### config.mk
export PLATFORM = asap7
export DESIGN_NAME = reset_run_sequencer
export DESIGN_NICKNAME = d
export VERILOG_FILES = /design/src/rtl/lc3_sim_pkg.sv /design/src/rtl/sat_counter.sv /design/src/rtl/reset_run_sequencer.sv
export SDC_FILE = /design/constraint.sdc
export NUM_CORES = 1
export LEC_CHECK = 0
export ABC_AREA = 1
export BUFFER_PORTS_ARGS = -buffer_cell BUFx2_ASAP7_75t_R
export CAP_MARGIN = 0
export CORE_MARGIN = 1
export CORE_UTILIZATION = 40
export CORNER = TC
export CTS_BUF_LIST = BUFx16f_ASAP7_75t_R
export DETAILED_ROUTE_END_ITERATION = 8
export PLACE_DENSITY = 0.64
export SLEW_MARGIN = 20
export SYNTH_ARGS = -nofsm -noshare
export SYNTH_HDL_FRONTEND = slang
export SYNTH_SLANG_ARGS = --single-unit
export TNS_END_PERCENT = 30
### constraint.sdc
# times in ps, capacitances in fF
create_clock -name i_CLK -period 610 [get_ports i_CLK]
set_clock_uncertainty 20 [all_clocks]
set_input_delay 122 -clock i_CLK [delete_from_list [all_inputs] [get_ports i_CLK]]
set_output_delay 122 -clock i_CLK [all_outputs]
set_load 1 [all_outputs]
### src/rtl/lc3_sim_pkg.sv
// Shared state encodings and default parameters for the reset/run sequencer.
// Pure declarations: no latency, no backpressure.
package lc3_sim_pkg;

  typedef enum logic [2:0] {
    ST_PRE     = 3'd0,
    ST_ASSERT  = 3'd1,
    ST_RELEASE = 3'd2,
    ST_RUN     = 3'd3,
    ST_DONE    = 3'd4
  } rseq_state_t;

  localparam int DEF_PRE_CYCLES     = 5;
  localparam int DEF_PULSE_CYCLES   = 1;
  localparam int DEF_NUM_CH         = 2;
  localparam int DEF_STAGGER        = 2;
  localparam int DEF_TIMEOUT_CYCLES = 250;
  localparam int DEF_CNT_W          = 16;

endpackage

### src/rtl/sat_counter.sv
// Up-counter with synchronous clear (priority), enable, and saturation at all ones.
// Latency: count visible one edge after enable. No backpressure; clear always wins.
module sat_counter
  import lc3_sim_pkg::*;
#(
  parameter int CNT_W = DEF_CNT_W
) (
  input  logic             clk,
  input  logic             rst,
  input  logic             clr,
  input  logic             en,
  output logic [CNT_W-1:0] q
);

  always_ff @(posedge clk or posedge rst) begin
    if (rst) begin
      q <= '0;
    end else if (clr) begin
      q <= '0;
    end else if (en && (q != '1)) begin
      q <= q + CNT_W'(1);
    end
  end

endmodule

### src/rtl/reset_run_sequencer.sv
// Power-on reset pulse with staggered per-channel release, then a run-cycle counter and watchdog.
// Latency: all outputs registered; halt/timeout reach o_Done on the sampling edge. No backpressure.
// Optional RSEQ_WATCHDOG_EN builds the run watchdog; otherwise o_Timeout is tied low.
module reset_run_sequencer
  import lc3_sim_pkg::*;
#(
  parameter int PRE_CYCLES     = DEF_PRE_CYCLES,
  parameter int PULSE_CYCLES   = DEF_PULSE_CYCLES,
  parameter int NUM_CH         = DEF_NUM_CH,
  parameter int STAGGER        = DEF_STAGGER,
  parameter int TIMEOUT_CYCLES = DEF_TIMEOUT_CYCLES,
  parameter int CNT_W          = DEF_CNT_W
) (
  input  logic              i_CLK,
  input  logic              i_Reset,
  input  logic              i_Start,
  input  logic              i_Halt,
  output logic [NUM_CH-1:0] o_Ch_Reset,
  output logic              o_Run,
  output logic [CNT_W-1:0]  o_Cycle_Count,
  output logic              o_Done,
  output logic              o_Timeout,
  output logic [2:0]        o_State
);

  localparam int LAST_REL = (NUM_CH - 1) * STAGGER;

  rseq_state_t       state_q;
  logic [NUM_CH-1:0] ch_reset_q;
  logic              run_q;
  logic              done_q;
  logic [CNT_W-1:0]  phase_q;
  logic [CNT_W-1:0]  phase_next;
  logic [CNT_W-1:0]  run_cnt_q;
  logic              ph_clr, ph_en;
  logic              run_clr, run_en;
  logic              restart;
  logic              rel_done;
  logic              wd_hit;

  // Channel k stays held while fewer than k*STAGGER release cycles have elapsed.
  function automatic logic [NUM_CH-1:0] held_mask(input logic [CNT_W-1:0] n);
    logic [NUM_CH-1:0] m;
    m = '0;
    for (int k = 0; k < NUM_CH; k++) begin
      m[k] = ((k * STAGGER) > int'(n));
    end
    return m;
  endfunction

  assign restart    = i_Start && (state_q != ST_PRE);
  assign phase_next = phase_q + CNT_W'(1);
  assign rel_done   = (int'(phase_next) >= LAST_REL);

`ifdef RSEQ_WATCHDOG_EN
  logic timeout_q;
  assign wd_hit    = (run_cnt_q == CNT_W'(TIMEOUT_CYCLES - 1));
  assign o_Timeout = timeout_q;
`else
  assign wd_hit    = 1'b0;
  assign o_Timeout = 1'b0;
`endif

  always_comb begin
    ph_clr = 1'b1;
    ph_en  = 1'b0;
    case (state_q)
      ST_PRE: begin
        if (phase_q != CNT_W'(PRE_CYCLES)) begin
          ph_clr = 1'b0;
          ph_en  = 1'b1;
        end
      end
      ST_ASSERT: begin
        if (phase_q != CNT_W'(PULSE_CYCLES - 1)) begin
          ph_clr = 1'b0;
          ph_en  = 1'b1;
        end
      end
      ST_RELEASE: begin
        ph_clr = 1'b0;
        ph_en  = 1'b1;
      end
      default: begin
        ph_clr = 1'b1;
        ph_en  = 1'b0;
      end
    endcase
    if (restart) begin
      ph_clr = 1'b1;
    end
  end

  // Run counter is held at zero until RUN and freezes on the exiting edge.
  assign run_clr = restart || (state_q == ST_PRE) || (state_q == ST_ASSERT) ||
                   (state_q == ST_RELEASE);
  assign run_en  = (state_q == ST_RUN) && !i_Halt && !wd_hit;

  sat_counter #(.CNT_W(CNT_W)) u_phase_cnt (
    .clk (i_CLK),
    .rst (i_Reset),
    .clr (ph_clr),
    .en  (ph_en),
    .q   (phase_q)
  );

  sat_counter #(.CNT_W(CNT_W)) u_run_cnt (
    .clk (i_CLK),
    .rst (i_Reset),
    .clr (run_clr),
    .en  (run_en),
    .q   (run_cnt_q)
  );

  always_ff @(posedge i_CLK or posedge i_Reset) begin
    if (i_Reset) begin
      state_q    <= ST_PRE;
      ch_reset_q <= '0;
      run_q      <= 1'b0;
      done_q     <= 1'b0;
`ifdef RSEQ_WATCHDOG_EN
      timeout_q  <= 1'b0;
`endif
    end else if (restart) begin
      state_q    <= ST_PRE;
      ch_reset_q <= '1;
      run_q      <= 1'b0;
      done_q     <= 1'b0;
`ifdef RSEQ_WATCHDOG_EN
      timeout_q  <= 1'b0;
`endif
    end else begin
      case (state_q)
        ST_PRE: begin
          if (phase_q == CNT_W'(PRE_CYCLES)) begin
            state_q    <= ST_ASSERT;
            ch_reset_q <= '1;
          end
        end
        ST_ASSERT: begin
          if (phase_q == CNT_W'(PULSE_CYCLES - 1)) begin
            ch_reset_q <= held_mask('0);
            if (LAST_REL == 0) begin
              state_q <= ST_RUN;
              run_q   <= 1'b1;
            end else begin
              state_q <= ST_RELEASE;
            end
          end
        end
        ST_RELEASE: begin
          ch_reset_q <= held_mask(phase_next);
          if (rel_done) begin
            state_q <= ST_RUN;
            run_q   <= 1'b1;
          end
        end
        ST_RUN: begin
          if (i_Halt) begin
            state_q <= ST_DONE;
            run_q   <= 1'b0;
            done_q  <= 1'b1;
          end else if (wd_hit) begin
            state_q   <= ST_DONE;
            run_q     <= 1'b0;
            done_q    <= 1'b1;
`ifdef RSEQ_WATCHDOG_EN
            timeout_q <= 1'b1;
`endif
          end
        end
        ST_DONE: begin
          state_q <= ST_DONE;
        end
        default: begin
          state_q <= ST_PRE;
        end
      endcase
    end
  end

  assign o_Ch_Reset    = ch_reset_q;
  assign o_Run         = run_q;
  assign o_Done        = done_q;
  assign o_Cycle_Count = run_cnt_q;
  assign o_State       = state_q;

endmodule

### asap7_excerpts/config.mk
# From asap7/config.mk (excerpt)
# A value set with ?= is a default, which the design's own settings replace.
export DONT_USE_CELLS          = *x1p*_ASAP7* *xp*_ASAP7*
export DONT_USE_CELLS          += SDF* ICG*
export PLACE_DENSITY ?= 0.60
export MIN_ROUTING_LAYER       ?= M2
export MIN_CLK_ROUTING_LAYER   ?= M4
export MAX_ROUTING_LAYER       ?= M7
### asap7_excerpts/tech.lef
# From asap7/lef/asap7_tech_1x_201209.lef (excerpt)
LAYER M1
  TYPE ROUTING ;
  DIRECTION VERTICAL ;
  PITCH 0.036 ;
  WIDTH 0.018 ;
END M1
LAYER M2
  TYPE ROUTING ;
  DIRECTION HORIZONTAL ;
  WIDTH 0.018 ;
  PITCH 0.045 0.036 ;
END M2
LAYER M3
  TYPE ROUTING ;
  DIRECTION VERTICAL ;
  PITCH 0.036 ;
  WIDTH 0.018 ;
END M3
LAYER M4
  TYPE ROUTING ;
  DIRECTION HORIZONTAL ;
  PITCH 0.048 ;
  WIDTH 0.024 ;
END M4
LAYER M5
  TYPE ROUTING ;
  DIRECTION VERTICAL ;
  PITCH 0.048 ;
  WIDTH 0.024 ;
END M5
LAYER M6
  TYPE ROUTING ;
  DIRECTION HORIZONTAL ;
  PITCH 0.064 ;
  WIDTH 0.032 ;
END M6
LAYER M7
  TYPE ROUTING ;
  DIRECTION VERTICAL ;
  PITCH 0.064 ;
  WIDTH 0.032 ;
  TYPE ROUTING ;
  DIRECTION VERTICAL ;
END M7
# From asap7/lef/asap7sc7p5t_28_R_1x_220121a.lef (excerpt)
SITE asap7sc7p5t
  CLASS CORE ;
  SIZE 0.054 BY 0.270 ;
END asap7sc7p5t
### asap7_excerpts/setRC.tcl
# From asap7/setRC.tcl (excerpt)
# kohm/um and fF/um, for estimates until the routed wires are extracted.
set_layer_rc -layer M2 -resistance 4.62311E-02 -capacitance 1.84542E-01
set_layer_rc -layer M3 -resistance 3.63251E-02 -capacitance 1.53955E-01
set_layer_rc -layer M4 -resistance 2.03083E-02 -capacitance 1.89434E-01
set_layer_rc -layer M5 -resistance 1.93005E-02 -capacitance 1.71593E-01
set_layer_rc -layer M6 -resistance 1.18619E-02 -capacitance 1.76146E-01
set_layer_rc -layer M7 -resistance 1.25311E-02 -capacitance 1.47030E-01
set_wire_rc -signal -resistance 3.23151E-02 -capacitance 1.73323E-01
set_wire_rc -clock -resistance 5.13971E-02 -capacitance 1.44549E-01
### asap7_excerpts/cells.lib
/* An excerpt, not the whole library; the values are those that the flow read. Cells: for some kinds
   of gate, the type with the most total area after synthesis (run 1). Some cells of the worst setup
   path after layout (run 1) are included. Delay tables are given for some arcs of that path, cut to
   the rows and columns near its slews and loads. Further tables are examples, with their first few
   index points only. All files have the units and conditions of the first. Everything else is left
   out. */
/* asap7/lib/NLDM/asap7sc7p5t_AO_RVT_TT_nldm_211120.lib.gz */
library (asap7sc7p5t_AO_RVT_TT_nldm_211120) {
  delay_model : table_lookup;
  capacitive_load_unit (1,ff);
  leakage_power_unit : "1pW";
  time_unit : "1ps";
  voltage_unit : "1V";
  nom_temperature : 25;
  nom_voltage : 0.7;
  operating_conditions (PVT_0P7V_25C) {
    process : 1;
    temperature : 25;
    voltage : 0.7;
  }
  lu_table_template (delay_template_7x7_x1) {
    variable_1 : input_net_transition;
    variable_2 : total_output_net_capacitance;
  }
  cell (AOI21x1_ASAP7_75t_R) {
    area : 0.11664;
    pin (Y) {
      direction : output;
      function : "(!A1 * !B) + (!A2 * !B)";
      max_capacitance : 23.04;
      timing () {
        related_pin : "A2";
        timing_sense : negative_unate;
        timing_type : combinational;
        cell_rise (delay_template_7x7_x1) {
          index_1 ("20, 40");
          index_2 ("1.44, 2.88, 5.76, 11.52");
          values ( \
            "17.1697, 22.8172, 33.9947, 56.2696", \
            "21.3561, 27.8388, 39.3208, 61.6117" \
          );
        }
      }
    }
    pin (A1) {
      direction : input;
      capacitance : 1.11252;
    }
    pin (A2) {
      direction : input;
      capacitance : 0.963289;
    }
    pin (B) {
      direction : input;
      capacitance : 1.13437;
    }
  }
}
/* asap7/lib/NLDM/asap7sc7p5t_INVBUF_RVT_TT_nldm_220122.lib.gz */
library (asap7sc7p5t_INVBUF_RVT_TT_nldm_211120) {
  cell (INVx1_ASAP7_75t_R) {
    area : 0.04374;
    leakage_power () {
      value : 51.1588;
    }
    pin (Y) {
      direction : output;
      function : "!A";
      max_capacitance : 46.08;
    }
    pin (A) {
      direction : input;
      capacitance : 0.619928;
    }
  }
}
/* asap7/lib/NLDM/asap7sc7p5t_SEQ_RVT_TT_nldm_220123.lib */
library (asap7sc7p5t_SEQ_RVT_TT_nldm_220123) {
  lu_table_template (delay_template_7x7) {
    variable_1 : input_net_transition;
    variable_2 : total_output_net_capacitance;
  }
  power_lut_template (passive_power_template_7x1) {
    variable_1 : input_transition_time;
  }
  cell (DFFASRHQNx1_ASAP7_75t_R) {
    area : 0.37908;
    leakage_power () {
      value : 288.555;
    }
    pin (QN) {
      direction : output;
      function : "IQN";
      max_capacitance : 46.08;
      timing () {
        related_pin : "CLK";
        timing_sense : non_unate;
        timing_type : rising_edge;
        cell_rise (delay_template_7x7) {
          index_1 ("10, 20");
          index_2 ("2.88, 5.76");
          values ( \
            "66.7304, 80.8384", \
            "70.0939, 84.197" \
          );
        }
      }
    }
    pin (CLK) {
      direction : input;
      capacitance : 0.462899;
      internal_power () {
        when : "(!D * !RESETN * !SETN * !QN)";
        rise_power (passive_power_template_7x1) {
          index_1 ("5, 10, 20");
          values ( \
            "0.267014, 0.264108, 0.259228" \
          );
        }
      }
    }
    pin (D) {
      direction : input;
      capacitance : 0.561679;
    }
    pin (RESETN) {
      direction : input;
      capacitance : 0.73979;
    }
    pin (SETN) {
      direction : input;
      capacitance : 1.07945;
    }
    ff (IQN,IQNN) {
      clear : "!SETN";
      clocked_on : "CLK";
      next_state : "!D";
      preset : "!RESETN";
    }
  }
}
/* asap7/lib/NLDM/asap7sc7p5t_SIMPLE_RVT_TT_nldm_211120.lib.gz */
library (asap7sc7p5t_SIMPLE_RVT_TT_nldm_211120) {
  lu_table_template (delay_template_7x7_x1) {
    variable_1 : input_net_transition;
    variable_2 : total_output_net_capacitance;
  }
  power_lut_template (power_template_7x7_x1) {
    variable_1 : input_transition_time;
    variable_2 : total_output_net_capacitance;
  }
  cell (AND3x2_ASAP7_75t_R) {
    area : 0.10206;
    pin (Y) {
      direction : output;
      function : "(A * B * C)";
      max_capacitance : 92.16;
      timing () {
        related_pin : "A";
        timing_sense : positive_unate;
        timing_type : combinational;
        cell_rise (delay_template_7x7_x1) {
          index_1 ("20, 40, 80");
          index_2 ("1.44, 2.88, 5.76");
          values ( \
            "31.0709, 35.2807, 42.2934", \
            "36.7671, 40.9843, 48.0089", \
            "45.1883, 49.5315, 56.6829" \
          );
        }
      }
    }
    pin (A) {
      direction : input;
      capacitance : 0.590458;
    }
    pin (B) {
      direction : input;
      capacitance : 0.550805;
    }
    pin (C) {
      direction : input;
      capacitance : 0.584114;
    }
  }
  cell (NAND2x1_ASAP7_75t_R) {
    area : 0.08748;
    leakage_power () {
      value : 91.2355;
    }
    pin (Y) {
      direction : output;
      function : "(!A) + (!B)";
      max_capacitance : 46.08;
      internal_power () {
        related_pin : "B";
        rise_power (power_template_7x7_x1) {
          index_1 ("5, 10");
          index_2 ("0.72, 1.44");
          values ( \
            "0.193895, 0.201608", \
            "0.186267, 0.19231" \
          );
        }
      }
    }
    pin (A) {
      direction : input;
      capacitance : 0.990183;
    }
    pin (B) {
      direction : input;
      capacitance : 0.990331;
    }
  }
  cell (NAND2x2_ASAP7_75t_R) {
    area : 0.1458;
    pin (Y) {
      direction : output;
      function : "(!A) + (!B)";
      max_capacitance : 92.16;
      timing () {
        related_pin : "A";
        timing_sense : negative_unate;
        timing_type : combinational;
        cell_fall (delay_template_7x7_x1) {
          index_1 ("20, 40, 80");
          index_2 ("1.44, 2.88");
          values ( \
            "10.524, 13.0343", \
            "13.0704, 16.1821", \
            "16.0607, 20.2998" \
          );
        }
      }
    }
    pin (A) {
      direction : input;
      capacitance : 1.92205;
    }
    pin (B) {
      direction : input;
      capacitance : 2.03952;
    }
  }
  cell (NOR2x1_ASAP7_75t_R) {
    area : 0.08748;
    leakage_power () {
      value : 82.0628;
    }
    pin (Y) {
      direction : output;
      function : "(!A * !B)";
      max_capacitance : 46.08;
    }
    pin (A) {
      direction : input;
      capacitance : 1.00136;
    }
    pin (B) {
      direction : input;
      capacitance : 1.01718;
    }
  }
  cell (NOR2x2_ASAP7_75t_R) {
    area : 0.1458;
    pin (Y) {
      direction : output;
      function : "(!A * !B)";
      max_capacitance : 92.16;
      timing () {
        related_pin : "A";
        timing_sense : negative_unate;
        timing_type : combinational;
        cell_fall (delay_template_7x7_x1) {
          index_1 ("20, 40, 80");
          index_2 ("2.88, 5.76, 11.52");
          values ( \
            "16.426, 21.2654, 30.7164", \
            "21.9103, 27.9938, 37.7915", \
            "29.2631, 37.7358, 50.7992" \
          );
        }
      }
    }
    pin (A) {
      direction : input;
      capacitance : 1.93079;
    }
    pin (B) {
      direction : input;
      capacitance : 2.05083;
    }
  }
}
Yosys cells after proc, flatten, opt, wreduce, memory -nomap -nowiden --
Cells that the tools add are included.
Cells by class: equality and inequality tests 12, $lt $le $gt $ge 2, reductions and logical operators 22, mux-type cells 28, $add $sub $neg 2
Operator list (number):
- $mux W16 | 4
- $add A16 B1 Y16 const B | 2
- $ne A16 B16 Y1 const B | 2
- $eq A16 B3 Y1 const B | 1
- $ge A16 B2 Y1 const B | 1
- $gt A2 B16 Y1 const A | 1
- $logic_not A16 Y1 | 1
- $ne A16 B3 Y1 const B | 1
- $reduce_bool A16 Y1 | 1
- $mux W3 | 5
- $pmux W3 S5 | 1
- $mux W1 | 11
- $reduce_bool A2 Y1 | 4
- $eq A3 B2 Y1 const B | 2
- $mux W2 | 3
- $ne A3 B2 Y1 const B | 2
- $ne A3 B3 Y1 const B | 2
- $pmux W1 S3 | 2
- $pmux W2 S3 | 1
- $reduce_and A3 Y1 | 2
- $reduce_bool A3 Y1 | 2
- $logic_and A1 B1 Y1 | 4
- $reduce_and A4 Y1 | 1
- $reduce_bool A4 Y1 | 1
- other kinds (7) | 9
Storage, ports and cells: register bits 39, output and inout bits 24, word-level logic and storage cells 72, input bits 4

Depth between registers and ports, before layout --
Gate-level depths: netlist (run 1).
depth in word-level cells 6, depth in mapped cells 13, mapped depth without buffers 13

Modules after synthesis --
A second synthesis (run 1) with hierarchy kept.
Second synthesis, totals: cells, all modules 464, area total of the unflattened synthesis 54.937 um^2
By module, submodules not included:
- sat_counter | area each 18.225 um^2, seq. area each 6.065 um^2, times used 2, cells each 145
- reset_run_sequencer | area each 18.487 um^2, seq. area each 2.654 um^2, times used 1, cells each 174

Least setup slack after synthesis (run 1) --
OpenSTA, ideal clock, no wires.
kind reg-to-reg, start point reg u_phase_cnt.q[0], end point reg state_q[2] (netlist: o_State[2]), stages on the path, launching flop included 12, buffers on the path 0, data arrival time 345.0 ps, clock period less this slack 385.3 ps, required time 569.7 ps, setup slack 224.7 ps, library setup time 20.3 ps, cell sequence DFFASRHQNx1 -> NOR2x2 -> NAND2x2 -> NOR2x2 -> NAND2x2 -> INVx3 -> NAND2x2 -> NAND2x2 -> NAND2x2 -> NOR3x1 -> AOI21x1 -> AND3x2
Between the ends: cells in the longest elaborated chain, start to end 4
RTL lines:
- start, declared | line sat_counter.sv:12 | output logic [CNT_W-1:0] q
- start signal, assigned | line sat_counter.sv:21 | q <= q + CNT_W'(1);
- $add A16 B1 Y16 | line reset_run_sequencer.sv:52 | assign phase_next = phase_q + CNT_W'(1);
- $ge A16 B2 Y1 | line reset_run_sequencer.sv:53 | assign rel_done = (int'(phase_next) >= LAST_REL);
- $ne A3 B3 Y1 (no source line)
- $reduce_and A4 Y1 (no source line) (*)
- end signal, assigned | line reset_run_sequencer.sv:117 | state_q <= ST_PRE;
- end signal, assigned | line reset_run_sequencer.sv:125 | state_q <= ST_PRE;
- end signal, assigned | line reset_run_sequencer.sv:136 | state_q <= ST_ASSERT;
- end, declared | line reset_run_sequencer.sv:28 | rseq_state_t state_q;
Every way passes the cells marked *; elsewhere a longest branch is shown, timed or not. A chain may end at the register's enable or synchronous reset.

Worst setup path after layout (run 1) --
Ends and elaborated chain as after synthesis.

Use of the excerpt's cells after synthesis (run 1) --
Cells by type:
- DFFASRHQNx1 | number 39, area 14.784 um^2
- NAND2x1 | number 32, area 2.799 um^2
- NOR2x1 | number 32, area 2.799 um^2
- INVx1 | number 49, area 2.143 um^2
- AOI21x1 | number 18, area 2.100 um^2
- NAND2x2 | number 5, area 0.729 um^2
- NOR2x2 | number 3, area 0.437 um^2
- AND3x2 | number 2, area 0.204 um^2
- types not in the excerpt (21) | number 120, area 12.597 um^2
- total | number 300, area 38.593 um^2

Cell delays on the worst setup path of the routed design (run 1) --
Extracted parasitics: loads include the wires, and delays are computed at the effective capacitance, not at the whole load.
Start of the path: kind reg-to-reg, clock arrival at the launching flip-flop 40.7 ps
Arcs:
- DFFASRHQNx1 | pins CLK->QN, edges rise->rise, input wire delay 0.0 ps, input slew 10.6 ps, fanout 5, load capacitance 5.67 fF, arc delay 80.3 ps, arrival at the output 121.1 ps
- NOR2x2 | pins B->Y, edges rise->fall, input wire delay 0.4 ps, input slew 64.0 ps, fanout 6, load capacitance 7.14 fF, arc delay 34.3 ps, arrival at the output 155.7 ps
- NAND2x2 | pins A->Y, edges fall->rise, input wire delay 0.9 ps, input slew 40.5 ps, fanout 9, load capacitance 11.26 fF, arc delay 42.5 ps, arrival at the output 199.1 ps
- NOR2x2 | pins A->Y, edges rise->fall, input wire delay 2.2 ps, input slew 62.0 ps, fanout 4, load capacitance 5.30 fF, arc delay 31.8 ps, arrival at the output 233.1 ps
- NAND2x2 | pins B->Y, edges fall->rise, input wire delay 0.9 ps, input slew 35.3 ps, fanout 2, load capacitance 3.01 fF, arc delay 21.6 ps, arrival at the output 255.5 ps
- INVx3 | pins A->Y, edges rise->fall, input wire delay 0.1 ps, input slew 23.5 ps, fanout 2, load capacitance 3.27 fF, arc delay 12.1 ps, arrival at the output 267.7 ps
- NAND2x2 | pins B->Y, edges fall->rise, input wire delay 0.2 ps, input slew 13.4 ps, fanout 9, load capacitance 11.78 fF, arc delay 32.0 ps, arrival at the output 299.9 ps
- NAND2x2 | pins A->Y, edges rise->fall, input wire delay 1.1 ps, input slew 61.5 ps, fanout 1, load capacitance 2.02 fF, arc delay 16.1 ps, arrival at the output 317.1 ps
- NAND2x2 | pins A->Y, edges fall->rise, input wire delay 0.2 ps, input slew 16.5 ps, fanout 2, load capacitance 2.02 fF, arc delay 15.5 ps, arrival at the output 332.9 ps
- NOR3x1 | pins C->Y, edges rise->fall, input wire delay 0.2 ps, input slew 17.0 ps, fanout 2, load capacitance 2.05 fF, arc delay 20.4 ps, arrival at the output 353.5 ps
- AOI21x1 | pins A2->Y, edges fall->rise, input wire delay 0.3 ps, input slew 26.1 ps, fanout 4, load capacitance 4.53 fF, arc delay 30.7 ps, arrival at the output 384.5 ps
- AND3x2 | pins A->Y, edges rise->rise, input wire delay 0.2 ps, input slew 47.7 ps, fanout 1, load capacitance 0.88 fF, arc delay 36.7 ps, arrival at the output 421.4 ps
End of the path: data arrival time 421.5 ps, required time 613.6 ps, setup slack 192.1 ps

==> qor.yml, run 1 <==
outcome: "finished, final reports clean"
ys_seq_elements: 39
routabilityCongestion: 0.526
port_buffers: 26
yosys.area.top_type_share_pct: 38.3
vias_per_cell: 6.05
drt_wl_total_um: 712
hp-start: "u_run_cnt.q[9]$_DFFE_PP0P_"
synth_most_common_cell: "INVx1"
root_buffer: "BUFx16f"
r2r_setup_slack_ps: 192
syn-cell-area_um2: 38.6
worstSetupPathType: "reg -> reg"
num_antenna_cells: 0
cts_hold_buf: 0
via_count: 2668
synth_fa_ha_area_share_pct: 0
critPathLaunch: "u_phase_cnt.q[0]$_DFFE_PP0P_"
num_rows: 36
synthArstFlopShare_pct: 100
synth_comb_area_leader: "simple AND/OR/NAND/NOR gates"
maxCapViolations: 0
hold_viol_final: 0
yosysTopAreaCell: "DFFASRHQNx1"
die_h_um: 11.8
drt_iter0_markers: 41
start_util_pct: 40.6
drt-pass1-iter-count: 2
ff_latch_area_um2: 14.8
grt_pass1_wl_um: 1160
min_period_over_period_pct: 68.5
clock_sinks: 39
powerDensity_nw_per_um2: 5610
utilization_pct: 48.3
finalNetCount: 372
ant_nets: 0
dieArea_um2: 140
p_leak_nw: 35.2
end_kind: "register"
fin_crit_ps: 418
fp.coreArea_um2: 95.0
clockBufferDepth: 2
crit_path_start_kind: "register"
crit_end: "o_State[2]$_DFFE_PP0P_"
grt_max_degree: 40
max-slew-margin-rel_pct: 61.2
dp_cells: 433
crit_fanout: 9
cts_resized: 0
yosysWarnings: 1
tns_ps: 0
drc: 0
postCtsSetupBuffers: 0
clk_latency_ps: 42
worstRegToRegCells: 11
ys_top_cells_by_count: "INVx1, DFFASRHQNx1, NAND2x1, NOR2x1, AND2x2"
htree_levels: 2
grt_overflow: 0
multi_input_area_um2: 21.2
yosys.area_share.simple_pct: 33.4
path_clk_slew_ps: 11
tightest_slew_ps: 124
grt_setup_unrepaired: "false"
final_cell_count_no_fill: 441
worst-endpoint-required_ps: 614
hp-class: "reg -> reg"
fmax_mhz: 2390
area_growth_pct: 18.8
cts_tree: "done"
vdd_drop_max_v: 0.00181
hold_ws_ps: 38.6
grt_pass1_vias: 2451
maxSlewViolCount: 0
die-width_um: 11.8
numCtsBuffers: 5
grt_usage_pct: 6.60
hpwl_um: 544
r2r_start: "u_phase_cnt.q[0]$_DFFE_PP0P_"
avgSynthCellArea_um2: 0.129
worstPathArrival_ps: 421
synth_compound_area_share_pct: 18.1
wl_per_cell_um: 1.61
rr_endpoint: "o_State[2]$_DFFE_PP0P_"
syn_inst: 300
drive_gt1_share_pct: 24.9
setup_viol: 0
n_fill_cell: 517
synth-seq-area-share_pct: 38.3
pin_count: 28
ys.flop_type: "DFFASRHQNx1"
synth_area_leaders: "DFFASRHQNx1, NAND2x1, NOR2x1"
synth-xor-area-share_pct: 3.32
synth.distinct_cells: 29
critical path, cell delays in order (launching register included):
cell and delay (ps):
DFFASRHQNx1 80, NOR2x2 34, NAND2x2 42, NOR2x2 32
NAND2x2 22, INVx3 12, NAND2x2 32, NAND2x2 16
NAND2x2 16, NOR3x1 20, AOI21x1 31, AND3x2 37
final cells by class:
class | instances | share of cell area (%)
inverter | 51 | 4.96
tie | 40 | 3.82
multi-input combinational | 204 | 46.2
sequential | 39 | 32.3
clock inverter | 3 | 0.413
timing repair buffer | 27 | 4.33
tap | 72 | 4.58
clock buffer | 5 | 3.50
report_power, final:
group          switching, mW  total, mW  internal (mW)
clock                 0.0325     0.0905         0.0580
combinational         0.0588     0.0982         0.0393
sequential           0.00900     0.0687         0.0597
cell families after synthesis:
logic type	Yosys count
buffers and inverters	55
AO/OA/AOI/OAI	62
other	2
flip-flops	39
XOR/XNOR	8
AND/OR/NAND/NOR	134
state kept, by name, indices dropped and copies added, names as in the netlist:
name / cells
u_phase_cnt.q: 16
o_Done: 1
u_run_cnt.q: 16
o_Run: 1
o_Ch_Reset: 2
o_State: 3
metrics by stage:
stage	power [mW]	worst slack (ps)	cell area [µm²]
global route	0.268	178	45.8
CTS	0.260	194	45.8
floorplan	0.152	225	40.3
finish	0.257	192	45.8
global placement	0.168	197	44.0
detailed placement	0.168	193	44.0
metal layers:
metal	global-route usage [%]	wire, µm	vias up
M1	-	-	1048
M2	15.8	303	1490
M4	2.01	46	20
M6	0	0	0
M5	1.93	21	0
M7	0	0	-
M3	12.7	341	110
cell usage in the layout (no fill, tap or decap), types with 2 or more instances in the layout:
cell type	instances
NOR2x1	32
INVx1	50
XOR2x2	7
AND2x2	24
DFFASRHQNx1	39
NOR3x1	2
OA21x2	12
AND3x1	14
BUFx16f	5
OR3x1	8
AO21x1	8
NAND3x1	6
TIEHIx1	39
BUFx2	26
OAI21x1	18
NAND2x1	32
NOR2x2	3
OAI22x1	4
AOI21x1	18
NAND2x2	5
AND4x1	4
INVx2	2
AND3x2	2
worst min path at each step:
stage	endpoint	cells past startpoint	slack, ps
5_1_grt	o_Run$_DFFE_PP0P_	1	41
3_5_place_dp	u_run_cnt.q[9]$_DFFE_PP0P_	1	39
3_3_place_gp	o_Run$_DFFE_PP0P_	1	38
4_1_cts	o_Run$_DFFE_PP0P_	1	39
2_1_floorplan	u_run_cnt.q[9]$_DFFE_PP0P_	1	36
6_report	u_run_cnt.q[9]$_DFFE_PP0P_	1	39
(Power assumes the default switching activity.)
==> inputs of run 2 (changes only) <==
--- a/config.mk
+++ b/config.mk
@@ -5,7 +5,7 @@
 export SDC_FILE = /design/constraint.sdc
 export NUM_CORES = 1
 export LEC_CHECK = 0
-export ABC_AREA = 1
+export ABC_AREA = 0
 export BUFFER_PORTS_ARGS = -buffer_cell BUFx2_ASAP7_75t_R
 export CAP_MARGIN = 0
 export CORE_MARGIN = 1
@@ -13,7 +13,7 @@
 export CORNER = TC
 export CTS_BUF_LIST = BUFx16f_ASAP7_75t_R
 export DETAILED_ROUTE_END_ITERATION = 8
-export PLACE_DENSITY = 0.64
+export PLACE_DENSITY = 0.67
 export SLEW_MARGIN = 20
 export SYNTH_ARGS = -nofsm -noshare
 export SYNTH_HDL_FRONTEND = slang
==> constraint.sdc (replaced) <==
# times in ps, capacitances in fF
create_clock -name i_CLK -period 370 [get_ports i_CLK]
set_clock_uncertainty 20 [all_clocks]
set_input_delay 74 -clock i_CLK [delete_from_list [all_inputs] [get_ports i_CLK]]
set_output_delay 74 -clock i_CLK [all_outputs]
set_load 1 [all_outputs]
==> qor.yml, run 2 <==
synth-seq-area-share_pct: 43.9  # +5.6 points
postCtsSetupBuffers: 0  # unchanged
p_int_uw: 170  # +8.5%
fin_crit_ps: 346  # -71.9 ps
hold_viol_final: 0  # unchanged
yosysWarnings: 1  # unchanged
worst-endpoint-required_ps: 371  # -243 ps
n_fill_cell: 464  # -10%
wl_per_cell_um: 1.54  # -4.4%
worstSetupPathType: "reg -> reg"
grt_usage_pct: 5.72  # -0.88 points
grt_setup_unrepaired: "false"
grt_pass1_wl_um: 950  # -18%
dieArea_um2: 125  # -11%
crit_fanout: 12  # +3
htree_levels: 2  # unchanged
die_h_um: 11.2  # -5.4%
cts_hold_buf: 0  # unchanged
num_antenna_cells: 0  # unchanged
maxCapViolations: 0  # unchanged
area_growth_pct: 20.0
routabilityCongestion: 0.522  # -0.65%
drt_wl_total_um: 568  # -20%
max-slew-margin-rel_pct: 63.3  # +2.1 points
via_count: 2274  # -15%
setup_viol: 0  # unchanged
mostFrequentLayoutCells: "DFFASRHQNx1, TIEHIx1, INVx1, BUFx2, OA21x2"
p_sw_share_pct: 24.4  # -15 points
drive_gt1_share_pct: 34.8  # +9.8 points
synth_most_common_cell: "DFFASRHQNx1"
die-width_um: 11.2  # -5.4%
grt_pass1_vias: 2165  # -12%
grt_max_degree: 40  # unchanged
root_buffer: "BUFx16f"
min_period_over_period_pct: 93.5  # +25 points
worstPathArrival_ps: 347  # -74 ps
vdd_drop_max_v: 0.00278  # +54%
cp_cell_sequence: "OR4x1, OR5x1, OR3x1, XNOR2x2, AND2x2"
clockBufferDepth: 2  # unchanged
cts_tree: "done"
ys_seq_elements: 39  # unchanged
fmax_mhz: 2890  # +21%
synth.distinct_cells: 30  # +3.4%
tns_ps: 0  # unchanged
grt_overflow: 0  # unchanged
synth_area_leaders: "DFFASRHQNx1, OA21x2, OAI21x1"
ys.flop_type: "DFFASRHQNx1"
fp.coreArea_um2: 81.3  # -14%
finalPower_uw: 225  # -12%
vias_per_cell: 6.18  # +2.1%
maxSlewViolCount: 0  # unchanged
yosys.area.top_type_share_pct: 43.9  # +5.6 points
clock_sinks: 39  # unchanged
ys_top_cells_by_count: "DFFASRHQNx1, INVx1, OA21x2"
ant_nets: 0  # unchanged
synthArstFlopShare_pct: 100  # unchanged
yosysTopAreaCell: "DFFASRHQNx1"
drt-pass1-iter-count: 4  # +2
r2r_setup_slack_ps: 24  # -168 ps
port_buffers: 26  # unchanged
switching_power_uw: 55.0  # -45%
path_clk_slew_ps: 10  # about the same
cts_resized: 0  # unchanged
pin_count: 28  # unchanged
crit_path_start_kind: "register"
hp-class: "reg -> reg"
clk_latency_ps: 40  # -2 ps
num_rows: 33  # -8.3%
ff_latch_area_um2: 14.8  # unchanged
combPwrFrac_pct: 3.3  # -35 points
numCtsBuffers: 5  # unchanged
powerDensity_nw_per_um2: 5570  # -0.76%
start_util_pct: 41.5  # +0.83 points
outcome: "finished, final reports clean"
clock_power_share_pct: 63.6  # +28 points
hpwl_um: 427  # -22%
multi_input_area_um2: 16.4  # -23%
p_leak_nw: 34.9  # -0.85%
avgSynthCellArea_um2: 0.143  # +11%
finalNetCount: 305  # -18%
p_seq_share_pct: 33.1  # +6.4 points
end_kind: "register"
slowest_delay_ps: 69  # -11 ps
syn-cell-area_um2: 33.7  # -13%
syn_inst: 236  # -21%
tightest_slew_ps: 117  # -6.85 ps
drc: 0  # unchanged
drt_iter0_markers: 115  # +180%
slowest_stage: "DFFASRHQNx1"
[run 2: kinds of logic (layout without fill, tap and decap cells)]
logic type / after synthesis / count (layout) / share of synthesized area [%]
AND/OR/NAND/NOR: 76 / 76 / 21.9
XOR/XNOR: 13 / 13 / 6.19
AO/OA/AOI/OAI: 62 / 62 / 20.5
other: 2 / 40 / 0.260
buffers and inverters: 44 / 72 / 7.31
flip-flops: 39 / 39 / 43.9
[run 2: power by group through the flow]
stage / clock network (mW) / registers, mW / logic (mW)
2_1_floorplan: 0 / 0.0759 / 0.00562
3_3_place_gp: 0 / 0.0759 / 0.00731
3_5_place_dp: 0 / 0.0759 / 0.00737
4_1_cts: 0.146 / 0.0746 / 0.00737
5_1_grt: 0.150 / 0.0745 / 0.00815
6_report: 0.143 / 0.0745 / 0.00742
[run 2: final cells by class]
class | instances | area share, %
Tie cell | 40 | 4.33
Multi-Input combinational cell | 151 | 40.5
Clock buffer | 5 | 3.97
Tap cell | 66 | 4.76
Inverter | 31 | 3.35
Clock inverter | 3 | 0.360
Timing Repair Buffer | 33 | 6.20
Sequential cell | 39 | 36.6
[run 2: through the flow]
step | cell area, µm² | hold WS, ps | setup slack [ps] | cells | util [%]
2_1_floorplan | 35.4 | 36.0 | 40.9 | 274 | -
5_1_grt | 40.4 | 39.7 | 14.8 | 368 | 49.7
3_3_place_gp | 38.7 | 37.9 | 31.3 | 360 | 47.6
4_1_cts | 40.4 | 37.9 | 23.3 | 368 | 49.7
3_5_place_dp | 38.7 | 38.0 | 27.8 | 360 | 47.6
6_report | 40.4 | 37.2 | 24.0 | 368 | 49.7
[run 2: routing by layer]
metal  vias up  GRT usage [%]  wire length (µm)
M1         899              -                 -
M2        1270           12.6               229
M3          83           11.8               284
M4          22           1.82                36
M5           0           1.58                18
M6           0              0                 0
M7           -              0                 0
[run 2: path summary, 6_finish.rpt]
| check | start | endpoint | depth (start not counted) |
|---|---|---|---|
| max reg2reg | u_run_cnt.q[1]$_DFFE_PP0P_ | u_run_cnt.q[9]$_DFFE_PP0P_ | 5 |
| max | u_run_cnt.q[1]$_DFFE_PP0P_ | u_run_cnt.q[9]$_DFFE_PP0P_ | 5 |
| min | o_Ch_Reset[0]$_DFFE_PP0P_ | o_Ch_Reset[0]$_DFFE_PP0P_ | 1 |
| min reg2reg | o_Ch_Reset[0]$_DFFE_PP0P_ | o_Ch_Reset[0]$_DFFE_PP0P_ | 1 |
| min in group asynchronous | i_Reset | u_phase_cnt.q[3]$_DFFE_PP0P_ | 3 |
| max in group asynchronous | i_Reset | u_run_cnt.q[9]$_DFFE_PP0P_ | 3 |
[run 2: critical path, delay by kind of cell, from the launching register on]
family	cells	cell delay, ps
AND/OR/NAND/NOR	4	195
XOR/XNOR	1	42
flip-flops	1	69
==> inputs of run 3 (changes only) <==
--- a/config.mk
+++ b/config.mk
@@ -6,7 +6,7 @@
 export NUM_CORES = 1
 export LEC_CHECK = 0
 export ABC_AREA = 0
-export BUFFER_PORTS_ARGS = -buffer_cell BUFx2_ASAP7_75t_R
+export BUFFER_PORTS_ARGS = -buffer_cell BUFx4_ASAP7_75t_R
 export CAP_MARGIN = 0
 export CORE_MARGIN = 1
 export CORE_UTILIZATION = 40
==> qor.yml, run 3 (synthesis results as in run 2) <==
outcome: "finished, final reports clean"
clock_sinks: 39  # unchanged
tns_ps: 0  # unchanged
hp-class: "reg -> reg"
dp_cells: 360  # unchanged
powerDensity_nw_per_um2: 5570  # about the same
crit_path_start_kind: "register"
area_growth_pct: 22.4
worstRegToRegCells: 5  # unchanged
min_period_over_period_pct: 92.9  # -0.63 points
finalNetCount: 305  # unchanged
drc: 0  # unchanged
stdcell_area_um2: 41.2  # +2.0%
postCtsSetupBuffers: 0  # unchanged
fin_crit_ps: 344  # -2.34 ps
ant_nets: 0  # unchanged
p_seq_share_pct: 32.4  # -0.7 points
routabilityCongestion: 0.524  # +0.42%
max-slew-margin-rel_pct: 64.1  # +0.78 points
worst_slack_ps: 26.3  # +2.34 ps
pre_cts_slack_ps: 30.7  # +2.86 ps
utilization_pct: 50.7  # +0.99 points
hpwl_um: 429  # +0.61%
p_sw_share_pct: 25.3  # +0.87 points
numCtsBuffers: 5  # unchanged
hold_ws_ps: 37.9  # +0.765 ps
grt_overflow: 0  # unchanged
worstSetupPathType: "reg -> reg"
clockBufferDepth: 2  # unchanged
dpl_cell_area_um2: 39.5  # +2.0%
setup_viol: 0  # unchanged
hold_viol_final: 0  # unchanged
n_fill_cell: 447  # -3.7%
drt-pass1-iter-count: 3  # -1
dieArea_um2: 125  # unchanged
end_kind: "register"
hold_depth: 1  # unchanged
drt_iter0_markers: 95  # -17%
path_clk_slew_ps: 11  # about the same
clk_latency_ps: 41  # about the same
cts_tree: "done"
grt_pass1_vias: 2152  # -0.60%
root_buffer: "BUFx16f"
worst-endpoint-required_ps: 372  # about the same
vias_per_cell: 6.28  # +1.6%
tightest_slew_ps: 115  # -2.49 ps
pin_count: 28  # unchanged
num_antenna_cells: 0  # unchanged
fp.coreArea_um2: 81.3  # unchanged
p_int_uw: 172  # +0.72%
htree_levels: 2  # unchanged
combPwrFrac_pct: 3.4  # about the same
grt_usage_pct: 5.89  # +0.17 points
p_leak_nw: 37.3  # +7.0%
crit_fanout: 12  # unchanged
start_util_pct: 41.5  # unchanged
wl_per_cell_um: 1.58  # +2.3%
port_buffers: 26  # unchanged
switching_power_uw: 58.1  # +5.5%
clock_power_share_pct: 64.1  # +0.5 points
die-width_um: 11.2  # unchanged
cts_hold_buf: 0  # unchanged
vdd_drop_max_v: 0.00230  # -17%
finalPower_uw: 230  # +1.9%
cts_resized: 0  # unchanged
grt_pass1_wl_um: 969  # +2.0%
final_cell_count_no_fill: 368  # unchanged
num_rows: 33  # unchanged
drt_wl_total_um: 581  # +2.3%
maxCapViolations: 0  # unchanged
mostFrequentLayoutCells: "DFFASRHQNx1, TIEHIx1, INVx1, BUFx4, OA21x2"
via_count: 2310  # +1.6%
fmax_mhz: 2910  # +0.68%
maxSlewViolCount: 0  # unchanged
worstPathArrival_ps: 345  # -2 ps
grt_setup_unrepaired: "false"
grt_max_degree: 40  # unchanged
drive_gt1_share_pct: 35.4  # +0.66 points
die_h_um: 11.2  # unchanged
## run 3: worst paths after layout
path	end	start	slack [ps]
worst max register to register	u_run_cnt.q[9]$_DFFE_PP0P_	u_run_cnt.q[1]$_DFFE_PP0P_	26
worst min-delay path	o_Ch_Reset[0]$_DFFE_PP0P_	o_Ch_Reset[0]$_DFFE_PP0P_	38
worst max-delay path	u_run_cnt.q[9]$_DFFE_PP0P_	u_run_cnt.q[1]$_DFFE_PP0P_	26
min in group asynchronous	u_run_cnt.q[2]$_DFFE_PP0P_	i_Reset	62
worst min register to register	o_Ch_Reset[0]$_DFFE_PP0P_	o_Ch_Reset[0]$_DFFE_PP0P_	38
max in group asynchronous	o_State[0]$_DFFE_PP0P_	i_Reset	240
## run 3: routing by layer
metal	wire, µm	global-route usage, %	up-vias
M2	231	12.4	1324
M5	15	1.58	0
M3	304	12.7	64
M6	0	0	0
M1	-	-	899
M4	31	1.82	23
M7	0	0	-
## run 3: cell type report
cell class	instances	area, µm²	area share, %
clock buffer	5	1.60	3.89
clock inverter	3	0.190	0.460
inverter	31	1.36	3.29
multi-input combinational	151	16.4	39.7
sequential	39	14.8	35.8
tap	66	1.92	4.67
tie	40	1.75	4.24
timing repair buffer	33	3.27	7.92
## run 3: critical path, stage by stage, from the launching register on
cell,delay (ps)
DFFASRHQNx1,70
OR4x1,54
OR5x1,55
OR3x1,64
XNOR2x2,42
AND2x2,19
## run 3: power groups by stage
| stage | combinational, mW | sequential (mW) | clock [mW] |
|---|---|---|---|
| after CTS | 0.00785 | 0.0745 | 0.150 |
| final | 0.00790 | 0.0745 | 0.147 |
| after global placement | 0.00776 | 0.0759 | 0 |
| after global routing | 0.00856 | 0.0744 | 0.154 |
| after detailed placement | 0.00784 | 0.0759 | 0 |
| after floorplan | 0.00562 | 0.0759 | 0 |
